<file path="src/rtl/audio_in_44_1khz.sv">
// rtl/audio_in_44_1khz.sv - stereo 1-bit delta-sigma capture, boxcar decimation to packed PCM
//
// Purpose: counts ones in each 2^AUDIO_BITS-cycle window of the left/right
// modulator bitstreams and presents one packed stereo word per window.
// Ports:
//   clk_audio  - audio clock (44.1 kHz x 2^AUDIO_BITS)
//   aclr       - asynchronous active-high reset
//   pll_locked - low clears all state synchronously and holds it clear
//   left_in    - left modulator bitstream
//   right_in   - right modulator bitstream
//   rreq       - read request, consumes the word when valid=1
//   sample     - {left, right} unsigned offset-binary PCM
//   valid      - sample holds an unread word
//   overrun    - sticky, an unread word was overwritten
// Optional: define AUDIO_IN_SYNC_EN to pass the inputs through 2-flop synchronizers.
module audio_in_44_1khz #(
    parameter int AUDIO_BITS = 12
) (
    input  logic                    clk_audio,
    input  logic                    aclr,
    input  logic                    pll_locked,
    input  logic                    left_in,
    input  logic                    right_in,
    input  logic                    rreq,
    output logic [2*AUDIO_BITS-1:0] sample,
    output logic                    valid,
    output logic                    overrun
);
    localparam int B = AUDIO_BITS;

    logic [B-1:0]   cnt_q, cnt_d;
    logic [B:0]     left_acc_q, left_acc_d;
    logic [B:0]     right_acc_q, right_acc_d;
    logic [2*B-1:0] sample_q, sample_d;
    logic           valid_q, valid_d;
    logic           overrun_q, overrun_d;

    logic           l_bit, r_bit;
    logic           win_end;
    logic [B:0]     l_tot, r_tot;
    logic [B-1:0]   l_sat, r_sat;

`ifdef AUDIO_IN_SYNC_EN
    logic l_s1_q, l_s1_d, l_s2_q, l_s2_d;
    logic r_s1_q, r_s1_d, r_s2_q, r_s2_d;

    always_comb begin
        l_s1_d = 1'b0;
        l_s2_d = 1'b0;
        r_s1_d = 1'b0;
        r_s2_d = 1'b0;
        if (pll_locked) begin
            l_s1_d = left_in;
            l_s2_d = l_s1_q;
            r_s1_d = right_in;
            r_s2_d = r_s1_q;
        end
    end

    always_ff @(posedge clk_audio or posedge aclr) begin
        if (aclr) begin
            l_s1_q <= 1'b0;
            l_s2_q <= 1'b0;
            r_s1_q <= 1'b0;
            r_s2_q <= 1'b0;
        end else begin
            l_s1_q <= l_s1_d;
            l_s2_q <= l_s2_d;
            r_s1_q <= r_s1_d;
            r_s2_q <= r_s2_d;
        end
    end

    assign l_bit = l_s2_q;
    assign r_bit = r_s2_q;
`else
    assign l_bit = left_in;
    assign r_bit = right_in;
`endif

    assign win_end = &cnt_q;

    // Window total includes the end cycle's own bit; the single value 2^B
    // (every bit set) does not fit in B bits and is clamped to full scale.
    assign l_tot = left_acc_q + {{B{1'b0}}, l_bit};
    assign r_tot = right_acc_q + {{B{1'b0}}, r_bit};
    assign l_sat = l_tot[B] ? {B{1'b1}} : l_tot[B-1:0];
    assign r_sat = r_tot[B] ? {B{1'b1}} : r_tot[B-1:0];

    always_comb begin
        cnt_d       = '0;
        left_acc_d  = '0;
        right_acc_d = '0;
        sample_d    = '0;
        valid_d     = 1'b0;
        overrun_d   = 1'b0;
        if (pll_locked) begin
            cnt_d     = cnt_q + 1'b1;
            sample_d  = sample_q;
            valid_d   = valid_q;
            overrun_d = overrun_q;
            if (win_end) begin
                sample_d = {l_sat, r_sat};
                valid_d  = 1'b1;
                // A read on the end cycle takes the old word, so nothing is lost.
                if (valid_q)
                    overrun_d = ~rreq;
            end else begin
                left_acc_d  = l_tot;
                right_acc_d = r_tot;
                if (rreq && valid_q) begin
                    valid_d   = 1'b0;
                    overrun_d = 1'b0;
                end
            end
        end
    end

    always_ff @(posedge clk_audio or posedge aclr) begin
        if (aclr) begin
            cnt_q       <= '0;
            left_acc_q  <= '0;
            right_acc_q <= '0;
            sample_q    <= '0;
            valid_q     <= 1'b0;
            overrun_q   <= 1'b0;
        end else begin
            cnt_q       <= cnt_d;
            left_acc_q  <= left_acc_d;
            right_acc_q <= right_acc_d;
            sample_q    <= sample_d;
            valid_q     <= valid_d;
            overrun_q   <= overrun_d;
        end
    end

    assign sample  = sample_q;
    assign valid   = valid_q;
    assign overrun = overrun_q;

endmodule

</file>
<file path="config.mk">
export PLATFORM = ihp-sg13g2
export DESIGN_NAME = audio_in_44_1khz
export DESIGN_NICKNAME = d
export VERILOG_FILES = /design/src/rtl/audio_in_44_1khz.sv
export SDC_FILE = /design/constraint.sdc
export NUM_CORES = 1
export LEC_CHECK = 0
export ABC_AREA = 1
export BUFFER_PORTS_ARGS = -buffer_cell sg13g2_buf_2
export CAP_MARGIN = 20
export CORE_MARGIN = 25
export CORE_UTILIZATION = 48
export DETAILED_ROUTE_END_ITERATION = 10
export PLACE_DENSITY = 0.75
export SLEW_MARGIN = 40
export SYNTH_ARGS = -nofsm -noshare
export SYNTH_HDL_FRONTEND = slang
export SYNTH_SLANG_ARGS = --single-unit
</file>
<file path="constraint.sdc">
create_clock -name clk_audio -period 1.6 [get_ports clk_audio]
set_input_delay 0.32 -clock clk_audio [delete_from_list [all_inputs] [get_ports clk_audio]]
set_output_delay 0.32 -clock clk_audio [all_outputs]
set_load 0.02 [all_outputs]
</file>
# Word-level counts from Yosys, hierarchy flattened
# Index checks and enable logic that the tools add are counted.
# totals
register_bits,64
# classes
add_sub_neg,3
n_eq_ne,3
muxes,15
bitwise_logic,1
reduce_logical,3
# op_table
cell,count
two-way mux 13 bit,4
two-way mux 24 bit,2
two-way mux 12 bit,3
adder 13 x 1 -> 13 bit,2
"adder 12 x 1 -> 12 bit, second input constant",1
AND reduction 12 bit,1
two-way mux 1 bit,6
"inequality test 3 x 1 -> 1 bit, second input constant",1
"inequality test 3 bit, second input constant",1
"inequality test 2 x 1 -> 1 bit, second input constant",1
AND reduction 2 bit,1
logical AND 1 bit,1
NOT 1 bit,1

# Logic depth before layout (Yosys ltp)
# Gate-level depths: netlist of the first run.
# logic_depth
ltp_word,4
depth_mapped,17
depth_no_buf,15

# Worst setup path after synthesis of the first run
# Ideal clock, no wire load.
# synth_path
kind,input -> register
start,input right_in
end,register sample_q[7] (netlist: sample[7])
setup_time_ns,0.119
t_arrival_ns,1.363
slack_ns,0.118
stages,10
n_path_buf,1
cell_sequence,nand3_1 nor3_2 nand4_1 nor3_2 nand4_1 nand2_2 buf_8 nand3_1 nand2_1 nand2_1
# synth_via
elab_chain_cells,4
# synth_lines
element,line_no,text
"start, declared",23,"input logic right_in,"
adder 13 x 1 -> 13 bit,86,"assign r_tot = right_acc_q + {{B{1'b0}}, r_bit};"
two-way mux 12 bit,88,assign r_sat = r_tot[B] ? {B{1'b1}} : r_tot[B-1:0];
two-way mux 24 bit,102,if (win_end) begin
two-way mux 24 bit,97,if (pll_locked) begin
"end signal, assigned",131,sample_q <= sample_d;
"end, declared",34,"logic [2*B-1:0] sample_q, sample_d;"
# No other way between the ends. The select of a mux whose other input is x is not followed.
# A chain may end at the register's enable or synchronous reset.

# Final worst setup path of the first run
# layout_path
start,register cnt_q[1]
end,register sample_q[4] (netlist: sample[4])
# layout_via
elab_chain_cells,2
# layout_lines
element,line_no,text
"start, declared",31,"logic [B-1:0] cnt_q, cnt_d;"
"start signal, assigned",128,cnt_q <= cnt_d;
AND reduction 12 bit,81,assign win_end = &cnt_q;
inequality test 2 x 1 -> 1 bit (no line),n/a,
# No other way between the ends.

==> impl_metrics.xml, run 1 <==
<?xml version="1.0" encoding="UTF-8"?>
<metrics>
  <group name="sta">
    <metric name="setup-violations-final" unit="">0</metric>
    <metric name="rsz0062_at_grt" unit="">true</metric>
    <metric name="clock-skew-final" unit="ps">5.577</metric>
    <metric name="final.min_clock_period" unit="ps">1562</metric>
    <metric name="drv_fanout" unit="">1</metric>
    <metric name="hold_viol_final" unit="">0</metric>
    <metric name="period_share" unit="%">97.60</metric>
    <metric name="maxSlewHeadroom" unit="%">90.92</metric>
    <metric name="final_critical_path_setup_slack" unit="ps">38.45</metric>
    <metric name="worst_pin_slew" unit="ps">227.6</metric>
    <metric name="fmax" unit="MHz">640.4</metric>
    <metric name="report.final.slew_viol_count" unit="">0</metric>
  </group>
  <group name="die">
    <metric name="num_rows" unit="">27</metric>
    <metric name="fp.dieArea" unit="sq um">24610</metric>
    <metric name="initial_utilization" unit="%">50.63</metric>
    <metric name="fp.dieW" unit="um">156.9</metric>
    <metric name="chipHeight" unit="um">156.9</metric>
    <metric name="core-area" unit="sq um">10830</metric>
    <metric name="n_taps" unit="">0</metric>
    <metric name="pin_count" unit="">32</metric>
  </group>
  <group name="place">
    <metric name="place_worst_setup_slack" unit="ps">-37.88</metric>
    <metric name="gp_congestion" unit="">0.4716</metric>
    <metric name="port-buffer-count" unit="">31</metric>
    <metric name="dp_hpwl" unit="mm">7.145</metric>
  </group>
  <group name="min_path">
    <metric name="hold_start" unit="">rreq</metric>
    <metric name="min_path_type" unit="">primary input to flip-flop</metric>
    <metric name="worstHoldEndpoint" unit="">overrun</metric>
    <metric name="worst_hold_path.num_cells" unit="">4</metric>
  </group>
  <group name="synthesis">
    <metric name="synth.yosys.seq_area_share" unit="%">57.20</metric>
    <metric name="ys_dominant_reg_cell" unit="">dfrbpq_1</metric>
    <metric name="total_of_flip_flops_plus_latches_after_synthesis" unit="">64</metric>
    <metric name="yosys.cell_types.count" unit="">20</metric>
    <metric name="synthCells" unit="">338</metric>
    <metric name="synth_warnings" unit="">1</metric>
    <metric name="syn_area_per_cell" unit="sq um">16.22</metric>
    <metric name="netlist_top_cells_count" unit="">nand2_1 (98), dfrbpq_1 (64), nor2_1 (37)</metric>
    <metric name="yosysTopAreaCellShare" unit="%">57.20</metric>
    <metric name="yosysMostFrequentCell" unit="">nand2_1</metric>
    <metric name="mapped_nets" unit="">344</metric>
    <metric name="post_synth_instance_area" unit="sq um">5481</metric>
    <metric name="synth.largest_area_cell" unit="">dfrbpq_1</metric>
    <metric name="largest_cells_by_area_after_synthesis" unit="">dfrbpq_1 (57%), nand2_1 (13%), nand3_1 (6.0%)</metric>
  </group>
  <group name="power">
    <metric name="internal_power" unit="uW">2963</metric>
    <metric name="power-per-cell-area" unit="nW/um^2">527.6</metric>
    <metric name="cellLeakagePower" unit="uW">0.3109</metric>
    <metric name="swShare" unit="%">14.22</metric>
    <metric name="netSwitchingPower" unit="uW">491.4</metric>
    <metric name="ir_drop" unit="mV">5.905</metric>
    <metric name="clockPowerShare" unit="%">34.2</metric>
    <metric name="share_comb_of_total_power" unit="%">2.5</metric>
    <metric name="power_frac_seq" unit="%">63.3</metric>
  </group>
  <group name="run_status">
    <metric name="violations" unit="">fanout limit</metric>
    <metric name="outcome" unit="">finished with violations</metric>
  </group>
  <group name="cts">
    <metric name="cts_buffers" unit="">17</metric>
    <metric name="path_clk_slew" unit="ps">30</metric>
    <metric name="clkLatencyLatePin" unit="ps">330</metric>
    <metric name="ctsHtreeMaxLevel" unit="">4</metric>
    <metric name="clockBufferDepth" unit="">2</metric>
    <metric name="clock-root-buffer" unit="">buf_4</metric>
    <metric name="tritoncts" unit="">done</metric>
    <metric name="cts.hold.buffers_added" unit="">0</metric>
    <metric name="clkSinkCount" unit="">64</metric>
  </group>
  <group name="detailed_routing">
    <metric name="drt-pass1-iter-count" unit="">4</metric>
    <metric name="final_antenna_net_count" unit="">0</metric>
    <metric name="drt-wirelength-per-cell" unit="um">21.23</metric>
    <metric name="drt_first_iter_violations" unit="">117</metric>
    <metric name="routed_wl" unit="mm">9.214</metric>
    <metric name="drt-vias-per-instance" unit="">5.537</metric>
    <metric name="route.detailed.drc" unit="">0</metric>
    <metric name="route.vias.total" unit="">2403</metric>
  </group>
  <group name="global_routing">
    <metric name="grt_max_degree" unit="">17</metric>
    <metric name="grt.overflow.total" unit="">0</metric>
    <metric name="grt_pass1_vias" unit="">2402</metric>
    <metric name="grt_pass1_wl" unit="mm">14.77</metric>
    <metric name="grt.total_usage" unit="%">5.420</metric>
    <metric name="grt_antenna_before_repair" unit="">0</metric>
  </group>
  <group name="critical_path">
    <metric name="timing.critical_path.from" unit="">cnt_q[1]</metric>
    <metric name="crit_path_max_fanout" unit="">8</metric>
    <metric name="crit_path_start_kind" unit="">flip-flop</metric>
    <metric name="regToRegEndpoint" unit="">sample[4]</metric>
    <metric name="timing.reg2reg.setup_slack" unit="ps">40</metric>
    <metric name="critical_path.cell_chain" unit="">nand2_2 &gt; nor2b_2 &gt; nand2_2 &gt; nor2b_2 &gt; nand2_2 &gt; nor2b_2 &gt; nand2_2 &gt; nor2b_2 &gt; nand2_2 &gt; nor2b_2 &gt; nand2_2 &gt; nor2_2 &gt; buf_4 &gt; buf_8 &gt; nand2_1 &gt; nand2_1</metric>
    <metric name="kind_of_capture_point_of_the_worst_setup_path" unit="">flip-flop</metric>
    <metric name="rr_worst_depth" unit="">16</metric>
    <metric name="cpPeakStageDelay" unit="ps">190</metric>
    <metric name="crit_top_cell" unit="">nand2_2</metric>
    <metric name="worst-endpoint-required" unit="ps">1810</metric>
    <metric name="arrival" unit="ps">1780</metric>
    <metric name="worst_r2r_startpoint" unit="">cnt_q[1]</metric>
    <metric name="timing.setup.critical_path_class" unit="">flip-flop to flip-flop</metric>
    <metric name="crit_slowest_cell" unit="">dfrbpq_1</metric>
  </group>
  <group name="final_layout">
    <metric name="layout.core_utilization" unit="%">60.48</metric>
    <metric name="syn2layout_area_growth" unit="%">19.46</metric>
    <metric name="layout.nets" unit="">442</metric>
    <metric name="n_antenna_cell" unit="">0</metric>
    <metric name="final_layout_size_suffix_gt1_share" unit="%">21.66</metric>
  </group>
  <group name="run">
    <metric name="maxCapViolCount" unit="">0</metric>
  </group>
</metrics>
how the worst max path moves through the flow:
stage               depth (start not counted)          to  slack [ps]
floorplan                                  10   sample[7]         120
global placement                           12  sample[18]           7
detailed placement                         12  sample[12]         -40
CTS                                        16  sample[18]          20
global route                               16   sample[5]         -60
finish                                     16   sample[4]          40
sequential cells by signal (all words and copies together), names as in the netlist:
register     cells
cnt_q           12
sample          24
left_acc_q      13
overrun          1
valid            1
right_acc_q     13
area by class of cell:
type,instances,area [sq um]
flip-flops and latches,64,3139
clock buffers,17,391.9
multi-input cells,230,2009
fillers,549,4278
inverters,32,181.4
repair buffers,91,827.4
power groups by stage:
stage	clock network [uW]	registers [uW]	logic, uW
2_1_floorplan	0	2210	54.0
3_3_place_gp	0	2210	81.8
3_5_place_dp	0	2210	83.6
4_1_cts	1200	2190	84.6
5_1_grt	1270	2190	96.7
6_report	1180	2190	86.9
kinds of logic after synthesis:
logic type	synth area share (%)
compound gates	1.324
xor+xnor	2.913
buf+inv	6.687
flops	57.20
simple gates	31.88
cells in the final DEF, fill, tap and decap left out, drive strengths merged:
cell type / synthesis / routed
a21oi: 2 / 2
buf: 12 / 108
dfrbpq: 64 / 64
inv: 32 / 32
nand2: 106 / 106
nand2b: 2 / 2
nand3: 36 / 36
nand4: 4 / 4
nor2: 38 / 38
nor2b: 5 / 5
nor3: 20 / 20
o21ai: 6 / 6
xnor2: 11 / 11
layer usage:
layer   global-route usage [%]  wire length, um  vias up
Metal1                       -                -     1313
Metal2                   14.50             5462     1054
Metal3                   7.902             3566       36
Metal4                 0.05635              185        0
Metal5                       0                0        -
worst max-delay path, delay by kind of cell, from the launching register on:
kind	cells	cell delay, ps
simple gates	14	1050
buf+inv	2	210
flops	1	190
metrics by stage:
step / total power (uW) / instances / instance area (sq um) / setup TNS [ps] / hold WS (ps)
after global placement: 2288 / 403 / 5984 / 0 / 269.8
final: 3455 / 434 / 6548 / 0 / 211.2
after detailed placement: 2291 / 403 / 5984 / -182.0 / 273.7
after floorplan: 2260 / 338 / 5483 / 0 / 257.9
after global routing: 3555 / 434 / 6548 / -702.6 / 202.3
after CTS: 3470 / 420 / 6376 / 0 / 200.9
timing repair:
action / 4_1_cts / 5_1_grt
setup buffers: 0 / 15
setup endpoints to repair: 0 / 40
gates resized for setup: 0 / 17
Power figures use the tool's default switching activity.
==> run 2, diff against run 1 <==
Settings changed: CELL_PAD_IN_SITES_DETAIL_PLACEMENT from default to 1, CELL_PAD_IN_SITES_GLOBAL_PLACEMENT from default to 2, CORE_UTILIZATION 48 to 35, PLACE_DENSITY 0.75 to 0.8.
==> impl_metrics.xml, run 2 (same netlist as run 1, synthesis figures left out) <==
<?xml version="1.0" encoding="UTF-8"?>
<metrics>
  <group name="power">
    <metric name="power_frac_seq" unit="%">63.2</metric>
    <metric name="swShare" unit="%">14.42</metric>
    <metric name="ir_drop" unit="mV">5.632</metric>
    <metric name="internal_power" unit="uW">2962</metric>
    <metric name="share_comb_of_total_power" unit="%">2.5</metric>
    <metric name="cellLeakagePower" unit="uW">0.5175</metric>
    <metric name="clockPowerShare" unit="%">34.3</metric>
    <metric name="power-per-cell-area" unit="nW/um^2">524.7</metric>
    <metric name="netSwitchingPower" unit="uW">499.2</metric>
  </group>
  <group name="die">
    <metric name="core-area" unit="sq um">15040</metric>
    <metric name="chipHeight" unit="um">175.1</metric>
    <metric name="pin_count" unit="">32</metric>
    <metric name="n_taps" unit="">0</metric>
    <metric name="fp.dieW" unit="um">175.1</metric>
    <metric name="initial_utilization" unit="%">36.45</metric>
    <metric name="num_rows" unit="">32</metric>
    <metric name="fp.dieArea" unit="sq um">30680</metric>
  </group>
  <group name="sta">
    <metric name="maxSlewHeadroom" unit="%">90.53</metric>
    <metric name="worst_pin_slew" unit="ps">237.5</metric>
    <metric name="report.final.slew_viol_count" unit="">0</metric>
    <metric name="clock-skew-final" unit="ps">2.763</metric>
    <metric name="final_critical_path_setup_slack" unit="ps">69.27</metric>
    <metric name="hold_ws" unit="ps">202.8</metric>
    <metric name="setup-violations-final" unit="">0</metric>
    <metric name="period_share" unit="%">95.67</metric>
    <metric name="drv_fanout" unit="">1</metric>
    <metric name="fmax" unit="MHz">653.3</metric>
    <metric name="hold_viol_final" unit="">0</metric>
    <metric name="totalNegativeSetupSlack" unit="ps">0</metric>
    <metric name="final.min_clock_period" unit="ps">1531</metric>
  </group>
  <group name="cts">
    <metric name="tritoncts" unit="">done</metric>
    <metric name="path_clk_slew" unit="ps">30</metric>
    <metric name="clkLatencyLatePin" unit="ps">330</metric>
    <metric name="ctsHtreeMaxLevel" unit="">4</metric>
    <metric name="cts_buffers" unit="">17</metric>
    <metric name="clock-root-buffer" unit="">buf_4</metric>
    <metric name="clkSinkCount" unit="">64</metric>
    <metric name="clockBufferDepth" unit="">2</metric>
    <metric name="cts.hold.buffers_added" unit="">0</metric>
  </group>
  <group name="detailed_routing">
    <metric name="drt-wirelength-per-cell" unit="um">23.17</metric>
    <metric name="route.detailed.drc" unit="">0</metric>
    <metric name="drt_first_iter_violations" unit="">87</metric>
    <metric name="routed_wl" unit="mm">10.20</metric>
    <metric name="route.vias.total" unit="">2396</metric>
    <metric name="drt-vias-per-instance" unit="">5.445</metric>
    <metric name="drt-pass1-iter-count" unit="">4</metric>
    <metric name="final_antenna_net_count" unit="">0</metric>
  </group>
  <group name="critical_path">
    <metric name="critical-path-top-delay-family" unit="">simple AND/OR/NAND/NOR gates</metric>
    <metric name="cpPeakStageDelay" unit="ps">190</metric>
    <metric name="kind_of_capture_point_of_the_worst_setup_path" unit="">flip-flop</metric>
    <metric name="timing.setup.critical_path_class" unit="">flip-flop to flip-flop</metric>
    <metric name="crit_path_max_fanout" unit="">6</metric>
    <metric name="worst-endpoint-required" unit="ps">1810</metric>
    <metric name="crit_slowest_cell" unit="">dfrbpq_1</metric>
    <metric name="crit_top_cell" unit="">nand2_2</metric>
    <metric name="crit_path_start_kind" unit="">flip-flop</metric>
    <metric name="arrival" unit="ps">1740</metric>
    <metric name="critPathBufInv" unit="">2</metric>
    <metric name="critical_path.cell_chain" unit="">nand2_2 &gt; nor2b_2 &gt; nand2_2 &gt; nor2b_2 &gt; nand2_2 &gt; nor2b_2 &gt; nand2_2 &gt; nor2b_2 &gt; nand2_2 &gt; nor2b_2 &gt; nand2_2 &gt; nor2_2 &gt; buf_2 &gt; buf_8 &gt; nand3_1 &gt; o21ai_1</metric>
  </group>
  <group name="final_layout">
    <metric name="most-common-layout-cells" unit="">nand2_1 (97), dfrbpq_1 (63), buf_1 (48)</metric>
    <metric name="largest_register_ffs" unit="">24</metric>
    <metric name="layout.nets" unit="">448</metric>
    <metric name="syn2layout_area_growth" unit="%">20.36</metric>
    <metric name="final_layout_size_suffix_gt1_share" unit="%">20.68</metric>
    <metric name="layout_commonest_cell" unit="">nand2_1</metric>
    <metric name="n_antenna_cell" unit="">0</metric>
    <metric name="finalNonFillerCells" unit="">440</metric>
    <metric name="finish.instance_area" unit="sq um">6597</metric>
  </group>
  <group name="min_path">
    <metric name="min_path_type" unit="">primary input to flip-flop</metric>
  </group>
  <group name="run_status">
    <metric name="violations" unit="">fanout limit</metric>
    <metric name="outcome" unit="">finished with violations</metric>
  </group>
  <group name="global_routing">
    <metric name="grt_pass1_vias" unit="">2628</metric>
    <metric name="grt.overflow.total" unit="">0</metric>
    <metric name="grt_max_degree" unit="">17</metric>
    <metric name="grt_antenna_before_repair" unit="">0</metric>
    <metric name="grt_pass1_wl" unit="mm">16.16</metric>
    <metric name="grt.total_usage" unit="%">4.639</metric>
  </group>
  <group name="run">
    <metric name="maxCapViolCount" unit="">0</metric>
  </group>
  <group name="place">
    <metric name="place_inst" unit="">407</metric>
    <metric name="dp_hpwl" unit="mm">7.638</metric>
    <metric name="postPlaceCellArea" unit="sq um">6011</metric>
    <metric name="gp_congestion" unit="">0.4691</metric>
    <metric name="place_worst_setup_slack" unit="ps">-80.01</metric>
    <metric name="port-buffer-count" unit="">31</metric>
  </group>
</metrics>
## run 2: cell types whose count changed in the layout (fill, tap and decap cells not counted), sizes merged
cell	delta
buf	+6
## run 2: timing repair
| action | CTS | global route |
|---|---|---|
| endpoints found under the setup margin | 30 | 42 |
| setup buffers | 3 | 13 |
| pin swaps | 1 | 7 |
| resized for setup | 4 | 8 |
## run 2: final timing paths
path | from | endpoint | slack [ps] | cells past startpoint
max | cnt_q[1] | overrun | 70 | 16
min | rreq | overrun | 200 | 4
max reg2reg | cnt_q[1] | overrun | 70 | 16
min reg2reg | cnt_q[0] | cnt_q[0] | 270 | 1
max in group asynchronous | aclr | left_acc_q[1] | 880 | 4
min in group asynchronous | aclr | right_acc_q[8] | 280 | 2
## run 2: final cells by class
class	instances	area, sq um
clock buffer	17	391.9
fill	1071	8441
inverter	32	181.4
multi-input combinational	230	1998
sequential	64	3137
timing repair buffer	97	889.1
## run 2: metal layers
| layer | track usage [%] | routed length [um] |
|---|---|---|
| Metal4 | 0 | 8 |
| Metal3 | 7.041 | 4074 |
| Metal2 | 12.07 | 6112 |
| Metal5 | 0 | 0 |
## run 2: power by group through the flow
stage               registers, uW  clock network (uW)  logic (uW)
floorplan                    2210                   0        54.0
finish                       2190                1190        86.8
global placement             2210                   0        84.5
detailed placement           2210                   0        86.8
global route                 2190                1290        97.4
CTS                          2190                1210        88.1
## run 2: worst min-delay path, cell delays in order
cell	delay, ps
buf_2	50
inv_1	40
nand3_1	50
o21ai_1	40
## run 2: through the flow
stage	power (uW)	util [%]
2_1_floorplan	2260	-
3_3_place_gp	2291	39.97
3_5_place_dp	2294	39.97
4_1_cts	3488	43.00
5_1_grt	3572	43.87
6_report	3461	43.87
==> run 3, diff against run 2 <==
Settings changed: CELL_PAD_IN_SITES_DETAIL_PLACEMENT 1 to 0, CELL_PAD_IN_SITES_GLOBAL_PLACEMENT 2 to 1, CORE_UTILIZATION 35 to 42.
==> impl_metrics.xml, run 3 (same netlist as run 1, synthesis figures left out) <==
<?xml version="1.0" encoding="UTF-8"?>
<metrics>
  <group name="run_status">
    <metric name="outcome" unit="">finished with violations</metric>
    <metric name="violations" unit="">fanout limit, setup timing</metric>
  </group>
  <group name="critical_path">
    <metric name="critical_path.cell_chain" unit="">nand2_2 &gt; nor2b_2 &gt; nand2_2 &gt; nor2b_2 &gt; buf_1 &gt; buf_1 &gt; buf_1 &gt; buf_1 &gt; buf_1 &gt; buf_1 &gt; buf_1 &gt; buf_1 &gt; buf_1 &gt; buf_1 &gt; buf_1 &gt; buf_1 &gt; buf_1 &gt; buf_1 &gt; nor3_2</metric>
    <metric name="crit_slowest_cell" unit="">dfrbpq_1</metric>
    <metric name="rr_worst_depth" unit="">19</metric>
    <metric name="cpPeakStageDelay" unit="ps">190</metric>
    <metric name="timing.setup.critical_path_class" unit="">flip-flop to flip-flop</metric>
    <metric name="worst-endpoint-required" unit="ps">1810</metric>
    <metric name="crit_top_cell" unit="">buf_1</metric>
    <metric name="kind_of_capture_point_of_the_worst_setup_path" unit="">flip-flop</metric>
    <metric name="timing.reg2reg.setup_slack" unit="ps">-170</metric>
    <metric name="crit_path_start_kind" unit="">flip-flop</metric>
    <metric name="worst_r2r_startpoint" unit="">cnt_q[1]</metric>
    <metric name="regToRegEndpoint" unit="">cnt_q[4]</metric>
    <metric name="crit_path_max_fanout" unit="">3</metric>
    <metric name="arrival" unit="ps">1980</metric>
  </group>
  <group name="cts">
    <metric name="tritoncts" unit="">done</metric>
    <metric name="cts_buffers" unit="">17</metric>
    <metric name="clockBufferDepth" unit="">2</metric>
    <metric name="clkLatencyLatePin" unit="ps">330</metric>
    <metric name="clkSinkCount" unit="">64</metric>
    <metric name="path_clk_slew" unit="ps">30</metric>
    <metric name="clock-root-buffer" unit="">buf_4</metric>
    <metric name="ctsHtreeMaxLevel" unit="">4</metric>
  </group>
  <group name="sta">
    <metric name="drv_fanout" unit="">1</metric>
    <metric name="maxSlewHeadroom" unit="%">90.69</metric>
    <metric name="period_share" unit="%">110.8</metric>
    <metric name="final.min_clock_period" unit="ps">1773</metric>
    <metric name="hold_ws" unit="ps">222.2</metric>
    <metric name="final_critical_path_setup_slack" unit="ps">-172.8</metric>
    <metric name="worst_pin_slew" unit="ps">233.3</metric>
    <metric name="setup-violations-final" unit="">9</metric>
    <metric name="clock-skew-final" unit="ps">3.860</metric>
    <metric name="hold_viol_final" unit="">0</metric>
    <metric name="report.final.slew_viol_count" unit="">0</metric>
    <metric name="rsz0062_at_grt" unit="">true</metric>
    <metric name="fmax" unit="MHz">564.1</metric>
  </group>
  <group name="global_routing">
    <metric name="grt_pass1_wl" unit="mm">15.06</metric>
    <metric name="grt_pass1_vias" unit="">2556</metric>
    <metric name="grt.total_usage" unit="%">5.027</metric>
    <metric name="grt.overflow.total" unit="">0</metric>
    <metric name="grt_max_degree" unit="">17</metric>
    <metric name="grt_antenna_before_repair" unit="">0</metric>
  </group>
  <group name="final_layout">
    <metric name="most-common-layout-cells" unit="">buf_1 (85), nand2_1 (73), dfrbpq_1 (63)</metric>
    <metric name="layout_commonest_cell" unit="">buf_1</metric>
    <metric name="final_layout_size_suffix_gt1_share" unit="%">24.32</metric>
    <metric name="finish.instance_area" unit="sq um">7031</metric>
    <metric name="n_antenna_cell" unit="">0</metric>
    <metric name="layout.nets" unit="">485</metric>
    <metric name="layout.core_utilization" unit="%">56.38</metric>
    <metric name="largest_register_ffs" unit="">24</metric>
    <metric name="syn2layout_area_growth" unit="%">28.27</metric>
  </group>
  <group name="detailed_routing">
    <metric name="drt-vias-per-instance" unit="">5.564</metric>
    <metric name="drt-pass1-iter-count" unit="">4</metric>
    <metric name="final_antenna_net_count" unit="">0</metric>
    <metric name="routed_wl" unit="mm">10.47</metric>
    <metric name="route.detailed.drc" unit="">0</metric>
    <metric name="drt-wirelength-per-cell" unit="um">21.95</metric>
    <metric name="route.vias.total" unit="">2654</metric>
    <metric name="drt_first_iter_violations" unit="">155</metric>
  </group>
  <group name="die">
    <metric name="initial_utilization" unit="%">43.95</metric>
    <metric name="chipHeight" unit="um">164.2</metric>
    <metric name="fp.dieArea" unit="sq um">26970</metric>
    <metric name="pin_count" unit="">32</metric>
    <metric name="num_rows" unit="">29</metric>
    <metric name="core-area" unit="sq um">12470</metric>
    <metric name="fp.dieW" unit="um">164.2</metric>
    <metric name="n_taps" unit="">0</metric>
  </group>
  <group name="min_path">
    <metric name="hold_start" unit="">rreq</metric>
    <metric name="worstHoldEndpoint" unit="">overrun</metric>
    <metric name="worst_hold_path.num_cells" unit="">4</metric>
    <metric name="min_path_type" unit="">primary input to flip-flop</metric>
  </group>
  <group name="place">
    <metric name="port-buffer-count" unit="">31</metric>
    <metric name="gp_congestion" unit="">0.4866</metric>
    <metric name="dp_hpwl" unit="mm">7.012</metric>
    <metric name="postPlaceCellArea" unit="sq um">6004</metric>
  </group>
  <group name="power">
    <metric name="power-per-cell-area" unit="nW/um^2">492.3</metric>
    <metric name="ir_drop" unit="mV">17.25</metric>
    <metric name="cellLeakagePower" unit="uW">0.3825</metric>
  </group>
  <group name="run">
    <metric name="maxCapViolCount" unit="">0</metric>
  </group>
</metrics>
-- run 3: changes by cell type in the layout (fill, tap and decap cells not counted) --
cell     change
buf_1       +37
nand2_1     -24
nand2_2     +24
buf_16       +2
buf_4        -2
buf_2        -1
buf_8        +1
inv_1        -1
inv_2        +1
-- run 3: cell type report --
| type | count | area [sq um] |
|---|---|---|
| fillers | 683 | 5440 |
| clock buffers | 17 | 391.9 |
| flip-flops and latches | 64 | 3137 |
| multi-input cells | 230 | 2085 |
| repair buffers | 134 | 1234 |
| inverters | 32 | 183.3 |
-- run 3: timing repair --
item                                    4_1_cts  5_1_grt
gates resized for setup                       0       39
setup buffers                                 0       58
endpoints found under the hold margin         0        0
endpoints found under the setup margin        0       48
hold buffers                                  0        0
-- run 3: how the worst max path moves through the flow --
stage	from	to	cells after the start
2_1_floorplan	right_in	sample[7]	10
3_3_place_gp	right_in	sample[8]	12
3_5_place_dp	right_in	sample[8]	12
4_1_cts	cnt_q[0]	left_acc_q[2]	15
5_1_grt	cnt_q[0]	cnt_q[4]	19
6_report	cnt_q[1]	cnt_q[4]	19
-- run 3: stage by stage --
step	setup TNS, ps	total power, uW	std cells	worst slack [ps]
6_report	-335.4	3461	477	-172.8
5_1_grt	-4094	3561	477	-276.4
4_1_cts	0	3475	419	8.796
3_5_place_dp	-126.1	2290	402	-22.20
3_3_place_gp	-10.47	2289	401	-4.235
2_1_floorplan	0	2260	338	118.5
-- run 3: metal layers --
layer	vias to the layer above	routed length [um]	GRT usage [%]
Metal1	1401	-	-
Metal2	1175	5849	12.63
Metal3	78	4084	7.985
Metal4	0	536	0
Metal5	-	0	0
-- run 3: critical path, delay by kind of cell, from the launching register on --
kind | cells | cell delay (ps)
DFF | 1 | 190
and+or+nand+nor | 5 | 370
buffers and inverters | 14 | 1080
-- run 3: power breakdown --
part	switching [uW]	internal, uW
Clock	433	751
Combinational	59.2	31.3
Sequential	5.72	2180
Total	498	2960
